`config.mk`:
```
export PLATFORM = asap7
export DESIGN_NAME = matraptor_perf_monitor
export DESIGN_NICKNAME = d
export VERILOG_FILES = /design/src/rtl/matraptor_perf_pkg.sv /design/src/rtl/matraptor_perf_monitor_counter.sv /design/src/rtl/matraptor_perf_monitor.sv
export SDC_FILE = /design/constraint.sdc
export NUM_CORES = 1
export LEC_CHECK = 0
export BUFFER_PORTS_ARGS = -buffer_cell BUFx2_ASAP7_75t_R
export CAP_MARGIN = 20
export CELL_PAD_IN_SITES_DETAIL_PLACEMENT = 1
export CELL_PAD_IN_SITES_GLOBAL_PLACEMENT = 1
export CORE_ASPECT_RATIO = 0.9
export CORE_MARGIN = 0.5
export CORE_UTILIZATION = 47
export CORNER = BC
export DETAILED_ROUTE_END_ITERATION = 8
export PLACE_DENSITY_LB_ADDON = 0.3
export SLEW_MARGIN = 20
export SYNTH_ARGS = -nofsm -noshare
export SYNTH_HDL_FRONTEND = slang
export SYNTH_SLANG_ARGS = --single-unit
```
`constraint.sdc`:
```
# times in ps, capacitances in fF
create_clock -name clk -period 770 [get_ports clk]
set_input_delay 77 -clock clk [delete_from_list [all_inputs] [get_ports clk]]
set_output_delay 77 -clock clk [all_outputs]
set_load 1 [all_outputs]
```
`src/rtl/matraptor_perf_pkg.sv`:
```
// Shared types and constants for the MatRaptor performance monitor.
package matraptor_perf_pkg;

  typedef enum logic [2:0] {
    S_IDLE,
    S_RUN,
    S_WAIT_IDLE,
    S_DRAIN,
    S_DONE,
    S_TIMEOUT
  } perf_state_t;

  localparam int CNT_W_DEF = 32;

endpackage

```
`src/rtl/matraptor_perf_monitor_counter.sv`:
```
// Saturating event counter; clear loads 1 when an event lands on the same edge.
module perf_sat_counter #(
  parameter int WIDTH = 32
) (
  input  logic             clk,
  input  logic             clear,
  input  logic             inc,
  input  logic             hold,
  output logic [WIDTH-1:0] count
);

  logic bump;
  assign bump = inc && !hold;

  always_ff @(posedge clk) begin
    if (clear) begin
      count <= bump ? WIDTH'(1) : '0;
    end else if (bump && !(&count)) begin
      count <= count + WIDTH'(1);
    end
  end

endmodule

```
`src/rtl/matraptor_perf_monitor.sv`:
```
// Run-level performance monitor for the MatRaptor core: cycles, beats, completion.
// Optional stall counter enabled with macro MATRAPTOR_PERF_STALL_EN.
//
// state       | meaning
// S_IDLE      | waiting for the first accepted input beat
// S_RUN       | executing; cycle counter running
// S_WAIT_IDLE | last row merged; waiting for every PE to go idle
// S_DRAIN     | fixed DRAIN_CYC settling window
// S_DONE      | results valid, held until clear/reset
// S_TIMEOUT   | watchdog expired, results frozen
module matraptor_perf_monitor
  import matraptor_perf_pkg::*;
#(
  parameter int NUM_PES   = 4,
  parameter int IDX_W     = 16,
  parameter int CNT_W     = CNT_W_DEF,
  parameter int DRAIN_CYC = 5,
  parameter int WDOG_CYC  = 5000000
) (
  input  logic                     clk,
  input  logic                     rst_n,
  input  logic                     clear,
  input  logic                     in_valid,
  input  logic                     in_ready,
  input  logic                     in_last,
  input  logic [IDX_W-1:0]         in_row,
  input  logic [NUM_PES-1:0]       pe_merge_done,
  input  logic [NUM_PES*IDX_W-1:0] pe_merge_row,
  input  logic [NUM_PES-1:0]       pe_idle,
  input  logic [NUM_PES-1:0]       out_valid,
  input  logic [NUM_PES-1:0]       out_ready,
  output logic                     busy,
  output logic                     done,
  output logic                     timeout,
  output logic [CNT_W-1:0]         cycle_count,
  output logic [CNT_W-1:0]         in_beats,
  output logic [NUM_PES*CNT_W-1:0] out_beats
`ifdef MATRAPTOR_PERF_STALL_EN
  ,
  output logic [CNT_W-1:0]         stall_count
`endif
);

  localparam int WD_W = $clog2(WDOG_CYC + 1);

  perf_state_t      state;
  logic [WD_W-1:0]  wdog;
  logic [7:0]       drain_cnt;
  logic [IDX_W-1:0] last_row;
  logic             last_seen;

  logic               clr_all, hs_in, any_hs, start, merge_hit, wdog_expire;
  logic [NUM_PES-1:0] hs_out;

  assign clr_all     = !rst_n || clear;
  assign hs_in       = in_valid && in_ready;
  assign hs_out      = out_valid & out_ready;
  assign any_hs      = hs_in || (|hs_out);
  assign start       = (state == S_IDLE) && hs_in;
  assign wdog_expire = !any_hs && (wdog == WD_W'(WDOG_CYC - 1));

  always_comb begin
    merge_hit = 1'b0;
    for (int i = 0; i < NUM_PES; i++) begin
      if (pe_merge_done[i] && (pe_merge_row[i*IDX_W +: IDX_W] == last_row)) merge_hit = 1'b1;
    end
  end

  always_ff @(posedge clk) begin
    if (clr_all) begin
      state     <= S_IDLE;
      wdog      <= '0;
      drain_cnt <= '0;
      last_row  <= '0;
      last_seen <= 1'b0;
    end else begin
      case (state)
        S_IDLE: begin
          wdog <= '0;
          if (hs_in) begin
            state     <= S_RUN;
            last_seen <= in_last;
            if (in_last) last_row <= in_row;
          end
        end
        S_RUN: begin
          wdog <= any_hs ? '0 : wdog + WD_W'(1);
          if (hs_in && in_last) begin
            last_seen <= 1'b1;
            last_row  <= in_row;
          end
          // last_seen is registered, so a pulse alongside the in_last beat misses
          if (last_seen && merge_hit) state <= S_WAIT_IDLE;
          else if (wdog_expire)       state <= S_TIMEOUT;
        end
        S_WAIT_IDLE: begin
          wdog <= any_hs ? '0 : wdog + WD_W'(1);
          if (&pe_idle) begin
            state     <= S_DRAIN;
            drain_cnt <= '0;
          end else if (wdog_expire) begin
            state <= S_TIMEOUT;
          end
        end
        S_DRAIN: begin
          if (drain_cnt == 8'(DRAIN_CYC - 1)) state <= S_DONE;
          else drain_cnt <= drain_cnt + 8'd1;
        end
        default: ;
      endcase
    end
  end

  assign busy    = (state == S_RUN) || (state == S_WAIT_IDLE) || (state == S_DRAIN);
  assign done    = (state == S_DONE);
  assign timeout = (state == S_TIMEOUT);

  logic run_st, out_st;
  assign run_st = (state == S_RUN);
  assign out_st = busy;

  perf_sat_counter #(.WIDTH(CNT_W)) u_cycle (
    .clk(clk), .clear(clr_all || start), .inc(!clr_all), .hold(!run_st), .count(cycle_count)
  );

  perf_sat_counter #(.WIDTH(CNT_W)) u_in (
    .clk(clk), .clear(clr_all || start), .inc(hs_in && !clr_all),
    .hold(!(run_st || start)), .count(in_beats)
  );

  for (genvar g = 0; g < NUM_PES; g++) begin : g_out
    perf_sat_counter #(.WIDTH(CNT_W)) u_out (
      .clk(clk), .clear(clr_all || start), .inc(hs_out[g] && !clr_all),
      .hold(!out_st), .count(out_beats[g*CNT_W +: CNT_W])
    );
  end

`ifdef MATRAPTOR_PERF_STALL_EN
  perf_sat_counter #(.WIDTH(CNT_W)) u_stall (
    .clk(clk), .clear(clr_all || start), .inc(in_valid && !in_ready && !clr_all),
    .hold(!run_st), .count(stall_count)
  );
`endif

endmodule

```
### Word level (Yosys, flattened, before mapping)

Index checks and enable logic that the tools add are counted.

| storage, ports and cells | value |
|---|---|
| register bits | 243 |
| input port bits | 102 |

| operators by class | value |
|---|---|
| $add $sub $neg | 8 |
| eq/ne operators | 17 |
| mux-type cells | 40 |
| bitwise operators | 1 |
| reduce and logical (&&, ||, !) cells | 65 |

Operators with widths:

| cell | number |
|---|---|
| 2-to-1 mux 32 bit | 12 |
| adder 32 x 1 -> 32 bit, second input constant | 6 |
| AND reduction 32 bit | 6 |
| == test 16 bit | 4 |
| 2-to-1 mux 16 bit | 3 |
| case mux 23 bit (2 select lines) | 1 |
| case mux 16 bit (2 select lines) | 1 |
| logical AND 1 bit | 26 |
| adder 23 x 1 -> 23 bit, second input constant | 1 |
| == test 23 bit, second input constant | 1 |
| 2-to-1 mux 23 bit | 1 |
| nonzero test 2 bit | 9 |
| 2-to-1 mux 8 bit | 2 |
| case mux 8 bit (2 select lines) | 1 |
| 2-to-1 mux 3 bit | 5 |
| 2-to-1 mux 1 bit | 12 |
| case mux 3 bit (4 select lines) | 1 |
| != test 2 bit, second input constant | 5 |
| logical NOT 1 bit | 9 |
| AND reduction 3 bit | 3 |
| adder 8 x 1 -> 8 bit, second input constant | 1 |
| == test 8 x 3 -> 1 bit, second input constant | 1 |
| AND reduction 4 bit | 2 |
| == test 3 x 2 -> 1 bit, second input constant | 2 |
| other kinds (10) | 16 |

### Depth between registers and ports, before layout

Gate-level depths: netlist (run 1).

| logic depth | value |
|---|---|
| depth in word-level cells | 9 |
| gate-level depth with buffers | 10 |

### Cells and area by module

From an unflattened synthesis (run 1), not the netlist that was laid out.

| unflattened totals | value |
|---|---|
| cell total of the unflattened synthesis | 1695 |
| area total of the unflattened synthesis | 213.160 um2 |

By module, submodules not included:

| module | instances | cells an instance | area each (um2) | sequential area each (um2) |
|---|---|---|---|---|
| perf_sat_counter | 6 | 222 | 27.483 | 9.331 |
| matraptor_perf_monitor | 1 | 363 | 48.260 | 14.872 |

### Worst setup path before layout (run 1)

No wires, ideal clock.

| path | value |
|---|---|
| path kind | flip-flop to flip-flop |
| from | register u_in.count[2] |
| to | register u_in.count[26] |
| library setup time | 15.2 ps |
| data arrival time | 261.5 ps |
| setup slack | 493.3 ps |
| stages on the path, launching flop included | 10 |
| path buffers | 2 |
| clock period less this slack | 276.7 ps |
| cells stage by stage | DFFHQNx1 OR4x1 BUFx3 OR3x1 OR4x1 OR3x1 OR4x1 BUFx3 OAI21x1 OA211x2 |

| between the ends | value |
|---|---|
| cells in the longest elaborated chain, start to end | 4 |
| elaborated cells on any way between the ends | 7 |
| those cells by class | add/sub (1); mux (2); reduce/logical (4) |

Ends and longest elaborated chain:

| element | line | source |
|---|---|---|
| start: declaration | matraptor_perf_monitor_counter.sv:9 | `output logic [WIDTH-1:0] count` |
| start signal: assignment | matraptor_perf_monitor_counter.sv:17 | `count <= bump ? WIDTH'(1) : '0;` |
| start signal: assignment | matraptor_perf_monitor_counter.sv:19 | `count <= count + WIDTH'(1);` |
| parallel branches: the longest is 4 deep, another holds adder 32 x 1 -> 32 bit | n/a |  |

Several ways; the timed one is not identified. The select of a mux whose other input is x is not followed.
A chain may end at the register's enable or synchronous reset.

### Worst setup path after layout (run 1)

| path | value |
|---|---|
| from | register g_out[0].u_out.count[0] |
| to | register g_out[0].u_out.count[11] |

| between the ends | value |
|---|---|
| cells in the longest elaborated chain, start to end | 4 |
| elaborated cells on any way between the ends | 7 |
| those cells by class | add/sub (1); mux (2); reduce/logical (4) |

Ends and longest elaborated chain:

| element | line |
|---|---|
| start: declaration | matraptor_perf_monitor_counter.sv:9 |
| start signal: assignment | matraptor_perf_monitor_counter.sv:17 |
| start signal: assignment | matraptor_perf_monitor_counter.sv:19 |
| parallel branches: the longest is 4 deep, another holds adder 32 x 1 -> 32 bit | n/a |

Several ways; the timed one is not identified. The select of a mux whose other input is x is not followed.

==> flow_summary.ini, run 1 <==
[logic_synthesis]
synthAdderAreaFrac_pct = 0.07147
synth.cell_area_um2 = 183.6
dominant_combinational_cell_family_by_area_after_synthesis = simple AND/OR/NAND/NOR gates
async_reset_ff_share_pct = 0
synth_cell_type_count = 39
synth-xor-area-share_pct = 8.680
syn_inst = 1457
synth.yosys.seq_area_share_pct = 38.60
synth-compound-area-share_pct = 15.53
synth_flop_cell = DFFHQNx1_ASAP7_75t_R
count_of_yosys_warnings_during_synthesis = 1
syn-num-nets = 1559
post_synth.cell_area_avg_um2 = 0.1260
flops_latches_synth = 243
synth-simple-area-share_pct = 28.92

[critical_path]
worst_reg2reg_path_endpoint = g_out[0].u_out.count[11]
r2r_setup_slack_ps = 397
critical_path.startpoint_type = register
rr_worst_depth = 7
end_kind = register
r2r-start = g_out[0].u_out.count[0]
critical_path.cell_chain = OR5x2, OR4x1, OR4x1, OAI21x1, AND2x2, AO21x1, OA21x2
criticalPathCategory = reg -> reg
crit_path_max_incr_delay_ps = 84
cell_seen_most_often_among_critical_path_stages = OR4x1_ASAP7_75t_R
cp_slowest_cell = OAI21x1_ASAP7_75t_R
setup.worst_path.end = g_out[0].u_out.count[11]
timing.critical_path.from = g_out[0].u_out.count[0]
critical_path_required_ps = 836
critPathMaxFanout = 31
cp.arrival_ps = 439

[grt]
grt_start_max_net_pins = 54
grt_overflow = 0
via_count_of_the_first_global_routing_pass = 13323
grt_first_pass_wirelength_um = 6354
global_route.usage.total_pct = 10.98

[clock_network]
tritoncts.num_buffers = 29
numClockSinks = 243
post_cts_resize_count = 0
post-cts-setup-buffer-count = 0
clkSlewWorstSetupHoldPaths_ps = 13
cts.path.max_buffers = 3
tritoncts_clock_tree = done
cts_hold_repair.buffers = 0
ctsRootBufferMaster = BUFx4_ASAP7_75t_R
cts_max_level = 1
clk_latency_ps = 75

[power_and_ir_drop]
vdd_drop_max_mv = 1.670
p_per_area_nw_per_um2 = 4249
static_leakage_nw = 134.3
design_power_total_mw = 0.8922

[final_layout]
area.sequential_um2 = 70.86
final_layout_size_suffix_gt1_share_pct = 36.65
diodes = 0
area_growth_syn_to_layout_pct = 14.37
nets = 1821
postLayoutCellArea_um2 = 210.0
area_of_the_multi_input_gates_um2 = 97.73
n_fill_cell = 2790
mostFrequentLayoutCell = BUFx2_ASAP7_75t_R
most-common-layout-cells = 305 x BUFx2_ASAP7_75t_R, 243 x DFFHQNx1_ASAP7_75t_R, 220 x INVx1_ASAP7_75t_R

[timing]
worst_slew_margin_rel_pct = 34.01
setup_viol = 0
fin_setup_tns_ps = 0
period_needed_ps = 372.8
maximum_clock_rate_mhz = 2682
min_period_over_period_pct = 48.42
finalClockSkew_ps = 5.886
report.final.hold_viol_count = 0
tightest_pin_transition_ps = 211.2
finalMaxSlewViolations = 0
grt_setup_unrepaired = false

[place]
portBuffers = 296
post-dp-hpwl_um = 3031
placement.cell_area_um2 = 204.0
globalplace.congestion = 0.5549

[floorplanning]
floorplan.initialDensity_pct = 47.40
core_area_um2 = 387.3
rows = 69
fp.dieW_um = 21.83
pin_count = 297
die_outline_area_um2 = 431.2
die_y_um = 19.75

[detailed_routing]
detailed_routed_wire_length_on_m3_um = 1879
topRoutingLayerUsed = M5
route.final.wire_length_um = 4004
wl_m4_um = 341
avgRoutedWirePerCell_um = 2.143
number_of_remaining_drc_errors = 0
num_vias = 13689
drt-m2-wl_um = 1611
postRouteAntennaNets = 0
drt_pre_antenna_iters = 3
vias_per_cell = 7.328
drt_iter0_markers = 258

[run]
maxCapViolations = 0

[status]
run_status = finished clean

[worst_hold_path]
hold_path.class = in -> reg
## critical path: cells and delay by family, from the launching register on
kind	cells	cell delay (ps)
AOI/OAI and AO/OA	3	119
and+or+nand+nor	4	190
DFF	1	47
## sequential cells by signal, summed over array words and instances (netlist names)
register,flops
g_out.u_out.count,128
drain_cnt,8
last_seen,1
u_cycle.count,32
wdog,23
state,3
u_in.count,32
last_row,16
## stage by stage
stage	hold WS [ps]	worst slack [ps]	util (%)	cells
floorplan	36.03	493.3	-	1457
global placement	37.11	402.1	52.67	1826
detailed placement	37.21	397.0	52.67	1826
CTS	17.83	401.3	54.21	1868
global route	14.89	387.8	54.21	1868
finish	21.91	397.2	54.21	1868
## power breakdown
| part | internal [mW] | switching, mW |
|---|---|---|
| clock network | 0.189 | 0.165 |
| registers | 0.480 | 0.00484 |
| logic | 0.0297 | 0.0235 |
## logic make-up (layout without fill, tap and decap cells)
| logic type | count (synthesis) | count (layout) |
|---|---|---|
| compound gates | 255 | 255 |
| xor+xnor | 99 | 99 |
| fa+ha+maj | 1 | 1 |
| buf+inv | 287 | 560 |
| flops | 243 | 243 |
| simple gates | 572 | 572 |
## metal layers
| layer | vias up | GRT usage, % |
|---|---|---|
| M7 | - | 0 |
| M6 | 0 | 0 |
| M5 | 0 | 2.624 |
| M4 | 217 | 3.131 |
| M3 | 665 | 21.85 |
| M2 | 7363 | 25.90 |
| M1 | 5444 | - |
## cell usage after synthesis, types with 2 or more instances
cell	number	area (µm²)
AND2x2_ASAP7_75t_R	66	5.774
AND3x1_ASAP7_75t_R	108	9.448
AND4x1_ASAP7_75t_R	11	1.123
AND5x1_ASAP7_75t_R	3	0.3499
AO21x1_ASAP7_75t_R	49	4.287
AO22x1_ASAP7_75t_R	5	0.6561
AO31x2_ASAP7_75t_R	2	0.4666
AO32x1_ASAP7_75t_R	3	0.3499
AOI21x1_ASAP7_75t_R	18	2.100
BUFx2_ASAP7_75t_R	53	3.864
BUFx3_ASAP7_75t_R	8	0.6998
BUFx6f_ASAP7_75t_R	6	0.8748
DFFHQNx1_ASAP7_75t_R	243	70.86
INVx1_ASAP7_75t_R	220	9.623
NAND2x1_ASAP7_75t_R	84	7.348
NOR2x1_ASAP7_75t_R	35	3.062
NOR3x1_ASAP7_75t_R	6	0.9623
OA211x2_ASAP7_75t_R	41	4.782
OA21x2_ASAP7_75t_R	33	3.368
OA33x2_ASAP7_75t_R	2	0.2916
OAI21x1_ASAP7_75t_R	94	10.96
OAI22x1_ASAP7_75t_R	4	0.5832
OR2x2_ASAP7_75t_R	45	3.937
OR3x1_ASAP7_75t_R	96	8.398
OR3x2_ASAP7_75t_R	2	0.2041
OR4x1_ASAP7_75t_R	77	7.859
OR5x1_ASAP7_75t_R	35	4.082
XNOR2x1_ASAP7_75t_R	4	0.6998
XNOR2x2_ASAP7_75t_R	87	13.95
XOR2x2_ASAP7_75t_R	8	1.283
## cell type report
class	count	area share [%]
flip-flops and latches	243	33.75
multi-input cells	927	46.55
clock buffers	42	2.847
inverters	220	4.583
well taps	138	1.917
repair buffers	298	10.36
## worst min path at each step
stage                                         end  depth (start not counted)                    start
final                                last_row[13]                          2               in_row[13]
after global placement    g_out[0].u_out.count[8]                          1  g_out[0].u_out.count[8]
after global routing                  last_row[4]                          2                in_row[4]
after CTS                             last_row[5]                          2                in_row[5]
after detailed placement  g_out[0].u_out.count[8]                          1  g_out[0].u_out.count[8]
after floorplan           g_out[0].u_out.count[8]                          1  g_out[0].u_out.count[8]
(Power assumes the default switching activity.)
==> inputs of run 2 (changes only) <==
Settings changed: CORE_UTILIZATION 47 to 39.
Clock period 770 ps to 305 ps, I/O delays scaled along.
==> run 2 against run 1 <==
- wire length grew 6.1%
- maximum frequency grew 26%
- design area grew 3.2%
- flip-flop and latch count is the same
- sequential power grew to 2.5 times the previous value
- hold slack lost 16 ps
- largest cell class unchanged
==> flow_summary.ini, run 2 (same netlist as run 1, synthesis figures left out) <==
[final_layout]
n_fill_cell = 3138
area_growth_syn_to_layout_pct = 18.04
nets = 1882
finish.cell_count_without_fillers = 1938
final_layout_size_suffix_gt1_share_pct = 38.63
diodes = 0
mostFrequentLayoutCell = BUFx2_ASAP7_75t_R
largest_registers = g_out.u_out.count (128), u_cycle.count (32), u_in.count (32)
finalCoreUtilization_pct = 46.35
area.sequential_um2 = 70.86
largest_reg_flops = 128
largest-register = g_out.u_out.count
area_of_the_multi_input_gates_um2 = 97.73
postLayoutCellArea_um2 = 216.7
most-common-layout-cells = 329 x BUFx2_ASAP7_75t_R, 243 x DFFHQNx1_ASAP7_75t_R, 220 x INVx1_ASAP7_75t_R

[detailed_routing]
avgRoutedWirePerCell_um = 2.193
vias_per_cell = 7.166
number_of_remaining_drc_errors = 0
route.final.wire_length_um = 4250
postRouteAntennaNets = 0
num_vias = 13888
drt_pre_antenna_iters = 5
drt_iter0_markers = 235

[timing]
fin_setup_tns_ps = 0
worst_slew_margin_rel_pct = 73.63
finalClockSkew_ps = 5.408
maximum_clock_rate_mhz = 3386
finalMaxSlewViolations = 0
period_needed_ps = 295.3
setup_viol = 0
grt_setup_unrepaired = false
min_period_over_period_pct = 96.82
tightest_pin_transition_ps = 84.38
report.final.hold_viol_count = 0

[critical_path]
critical_path_required_ps = 356
cp.arrival_ps = 347
critPathMaxFanout = 12
critical_path.startpoint_type = register
end_kind = register
criticalPathCategory = reg -> reg

[grt]
grt_start_max_net_pins = 67
global_route.usage.total_pct = 9.801
via_count_of_the_first_global_routing_pass = 13570
grt_overflow = 0
grt_first_pass_wirelength_um = 6646

[power_and_ir_drop]
design_power_total_mw = 2.348
power.net_switching_mw = 0.5084
power.switching_fraction_pct = 21.65
power.share.sequential_pct = 51.9
p_per_area_nw_per_um2 = 10840
cellInternalPower_mw = 1.840
static_leakage_nw = 143.1
p_comb_share_pct = 6.5
power.share.clock_pct = 41.6
vdd_drop_max_mv = 3.907

[status]
run_status = finished clean

[clock_network]
tritoncts.num_buffers = 15
clkSlewWorstSetupHoldPaths_ps = 17
cts.path.max_buffers = 3
post-cts-setup-buffer-count = 0
tritoncts_clock_tree = done
post_cts_resize_count = 0
numClockSinks = 243
ctsRootBufferMaster = BUFx8_ASAP7_75t_R
clk_latency_ps = 64
cts_max_level = 1

[floorplanning]
fp.dieW_um = 23.87
core_area_um2 = 467.6
die_y_um = 21.58
floorplan.initialDensity_pct = 39.26
die_outline_area_um2 = 515.2
rows = 76
pin_count = 297

[run]
maxCapViolations = 0

[place]
globalplace.congestion = 0.5802
post-dp-hpwl_um = 3307
numPlacedInstances = 1882
portBuffers = 296
placement.cell_area_um2 = 208.3

[worst_hold_path]
hold_path.class = in -> reg
-- run 2: cell count changes in the layout (fill, tap and decap cells not counted), sizes merged --
cell	before	now
BUF	340	394
INV	220	222
-- run 2: power by group through the flow --
stage | Combinational [mW] | Sequential [mW] | Clock (mW)
floorplan | 0.0970 | 1.26 | 0
global placement | 0.143 | 1.26 | 0
detailed placement | 0.144 | 1.26 | 0
CTS | 0.154 | 1.22 | 0.995
global route | 0.160 | 1.22 | 1.03
finish | 0.153 | 1.22 | 0.977
-- run 2: through the flow --
stage,setup WS [ps],hold WS [ps]
3_5_place_dp,9.092,37.32
6_report,9.705,6.166
4_1_cts,11.51,2.841
3_3_place_gp,13.26,37.12
5_1_grt,1.142,5.308
2_1_floorplan,28.35,36.03
-- run 2: cell type report --
cell class	instances	area share, %
clock inverters	2	0.06728
inverters	220	4.440
well taps	152	2.045
multi-input cells	927	45.10
clock buffers	21	2.705
flip-flops and latches	243	32.70
repair buffers	373	12.95
-- run 2: routing by layer --
layer / vias up / wire [µm] / track usage (%)
M7: - / 0 / 0
M5: 2 / 141 / 1.869
M6: 0 / 0 / 0
M1: 5563 / - / -
M4: 202 / 321 / 2.690
M3: 617 / 2017 / 19.94
M2: 7504 / 1769 / 23.19
-- run 2: critical path, stage by stage (launching register included) --
cell	delay, ps
DFFHQNx1_ASAP7_75t_R	47
OR3x2_ASAP7_75t_R	35
OR4x1_ASAP7_75t_R	37
OR4x1_ASAP7_75t_R	35
OR3x1_ASAP7_75t_R	45
OR3x1_ASAP7_75t_R	34
OR5x1_ASAP7_75t_R	36
AOI21x1_ASAP7_75t_R	9
-- run 2: final timing paths --
check / startpoint / to / slack [ps] / cells after the start
worst max-delay path: g_out[3].u_out.count[0] / g_out[3].u_out.count[31] / 10 / 7
worst min-delay path: clear / drain_cnt[4] / 6 / 4
worst max register to register: g_out[3].u_out.count[0] / g_out[3].u_out.count[31] / 10 / 7
worst min register to register: g_out[0].u_out.count[8] / g_out[0].u_out.count[8] / 37 / 1
-- run 2: what timing repair did --
action | CTS | global route
endpoints found under the hold margin | 18 | 0
hold buffers | 33 | 0
endpoints found under the setup margin | 0 | 0
==> inputs of run 3 (changes only) <==
Settings changed: CELL_PAD_IN_SITES_GLOBAL_PLACEMENT 1 to 2, CORE_UTILIZATION 39 to 32.
==> run 3 against run 2 <==
- worst setup slack better by 4.4 ps
- die area up 21%
- sequential share of layout area shrank 0.36 points
- power increased by 1.2%
- via count shrank 0.27%
- first-iteration DRC count is 44% higher
- largest cell class unchanged
- critical path type unchanged
- combinational power is essentially flat
- largest power group unchanged
- clock skew is 2.1 ps higher
==> flow_summary.ini, run 3 (same netlist as run 1, synthesis figures left out) <==
[status]
run_status = finished clean

[final_layout]
area.sequential_um2 = 70.86
finalCoreUtilization_pct = 38.39
largest_reg_flops = 128
largest_registers = g_out.u_out.count (128), u_cycle.count (32), u_in.count (32)
most-common-layout-cells = 331 x BUFx2_ASAP7_75t_R, 243 x DFFHQNx1_ASAP7_75t_R, 220 x INVx1_ASAP7_75t_R
postLayoutCellArea_um2 = 219.1
finish.cell_count_without_fillers = 2004
area_of_the_multi_input_gates_um2 = 97.73
diodes = 0
n_fill_cell = 3480
area_growth_syn_to_layout_pct = 19.35
nets = 1885
mostFrequentLayoutCell = BUFx2_ASAP7_75t_R
largest-register = g_out.u_out.count
final_layout_size_suffix_gt1_share_pct = 38.87

[critical_path]
timing.critical_path.buf_inv = 0
crit_path_max_incr_delay_ps = 58
critPathMaxFanout = 15
rr_worst_depth = 7
critical_path.startpoint_type = register
crit_path_max_delay_family = simple AND/OR/NAND/NOR gates
critical_path.cell_chain = NAND2x1, AND4x1, AND3x1, OAI21x1, OR5x1, XNOR2x2, AND2x2
criticalPathCategory = reg -> reg
path_length_in_cells_of_the_critical_path = 7
critical_path_required_ps = 360
cp_slowest_cell = DFFHQNx1_ASAP7_75t_R
cp.arrival_ps = 346
r2r_setup_slack_ps = 14
end_kind = register

[worst_hold_path]
hold_depth = 4
hold_path.class = in -> reg

[clock_network]
ctsRootBufferMaster = BUFx8_ASAP7_75t_R
clkSlewWorstSetupHoldPaths_ps = 16
tritoncts_clock_tree = done
post-cts-setup-buffer-count = 0
numClockSinks = 243
cts_max_level = 1
cts.path.max_buffers = 3
clk_latency_ps = 66
tritoncts.num_buffers = 16

[grt]
global_route.usage.total_pct = 8.513
grt_start_max_net_pins = 45
grt_overflow = 0
grt_first_pass_wirelength_um = 6928
via_count_of_the_first_global_routing_pass = 13318

[power_and_ir_drop]
cellInternalPower_mw = 1.827
power.net_switching_mw = 0.5485
vdd_drop_max_mv = 4.211
power.switching_fraction_pct = 23.09
power.share.clock_pct = 42.2
p_per_area_nw_per_um2 = 10840
p_comb_share_pct = 6.5
static_leakage_nw = 143.5
power.share.sequential_pct = 51.3

[timing]
period_needed_ps = 290.9
worst_slew_margin_rel_pct = 76.28
setup_viol = 0
min_period_over_period_pct = 95.36
fin_worst_hold_slack_ps = 2.039
maximum_clock_rate_mhz = 3438
grt_setup_unrepaired = false
tightest_pin_transition_ps = 75.91
fin_setup_tns_ps = 0
finalMaxSlewViolations = 0
report.final.hold_viol_count = 0
finalClockSkew_ps = 7.554

[detailed_routing]
drt_iter0_markers = 339
number_of_remaining_drc_errors = 0
vias_per_cell = 6.911
avgRoutedWirePerCell_um = 2.241
drt_pre_antenna_iters = 4
route.final.wire_length_um = 4491
postRouteAntennaNets = 0
num_vias = 13850

[floorplanning]
die_y_um = 23.72
floorplan.initialDensity_pct = 32.17
core_area_um2 = 570.7
die_outline_area_um2 = 622.7
pin_count = 297
rows = 84
fp.dieW_um = 26.25

[place]
portBuffers = 296
placement.cell_area_um2 = 210.2
post-dp-hpwl_um = 3494
globalplace.congestion = 0.5564
numPlacedInstances = 1943

[run]
maxCapViolations = 0
[run 3: changes by cell type in the layout (fill, tap and decap cells not counted), sizes merged]
cell,delta
BUF,+4
CKINVDC,+1
INV,+2
[run 3: final timing paths]
check	startpoint	endpoint
hold reg to reg	g_out[0].u_out.count[8]	g_out[0].u_out.count[8]
hold / removal	clear	drain_cnt[7]
setup / recovery	state[0]	g_out[1].u_out.count[13]
setup reg to reg	state[0]	g_out[1].u_out.count[13]
[run 3: final cells by class]
| type | instances | area share [%] |
|---|---|---|
| Multi-Input combinational cell | 927 | 44.60 |
| Tap cell | 211 | 2.808 |
| Sequential cell | 243 | 32.34 |
| Inverter | 220 | 4.392 |
| Clock buffer | 23 | 2.622 |
| Timing Repair Buffer | 375 | 12.89 |
| Clock inverter | 5 | 0.3460 |
[run 3: power groups by stage]
stage	combinational, mW	clock (mW)	sequential (mW)
after global routing	0.163	1.06	1.22
after detailed placement	0.147	0	1.26
after floorplan	0.0970	0	1.26
after CTS	0.157	1.02	1.22
final	0.156	1.00	1.22
after global placement	0.146	0	1.26
[run 3: timing repair]
item | 4_1_cts | 5_1_grt
resized for setup | 0 | 0
endpoints found under the hold margin | 19 | 0
hold buffers | 33 | 0
[run 3: metrics by stage]
| step | power, mW | setup WS, ps |
|---|---|---|
| finish | 2.376 | 14.15 |
| global route | 2.437 | 2.013 |
| detailed placement | 1.405 | 10.80 |
| CTS | 2.397 | 12.96 |
| global placement | 1.404 | 13.84 |
| floorplan | 1.352 | 28.35 |
[run 3: layer usage]
| layer | track usage [%] | vias up | wire, µm |
|---|---|---|---|
| M2 | 21.18 | 7493 | 1988 |
| M1 | - | 5572 | - |
| M7 | 0 | - | 0 |
| M4 | 2.590 | 211 | 335 |
| M5 | 1.756 | 0 | 160 |
| M3 | 16.01 | 574 | 2007 |
| M6 | 0 | 0 | 0 |
[run 3: tightest hold or removal path: stages]
cell and delay, ps:
BUFx2_ASAP7_75t_R 12, INVx1_ASAP7_75t_R 8, NAND2x1_ASAP7_75t_R 20, AOI21x1_ASAP7_75t_R 9
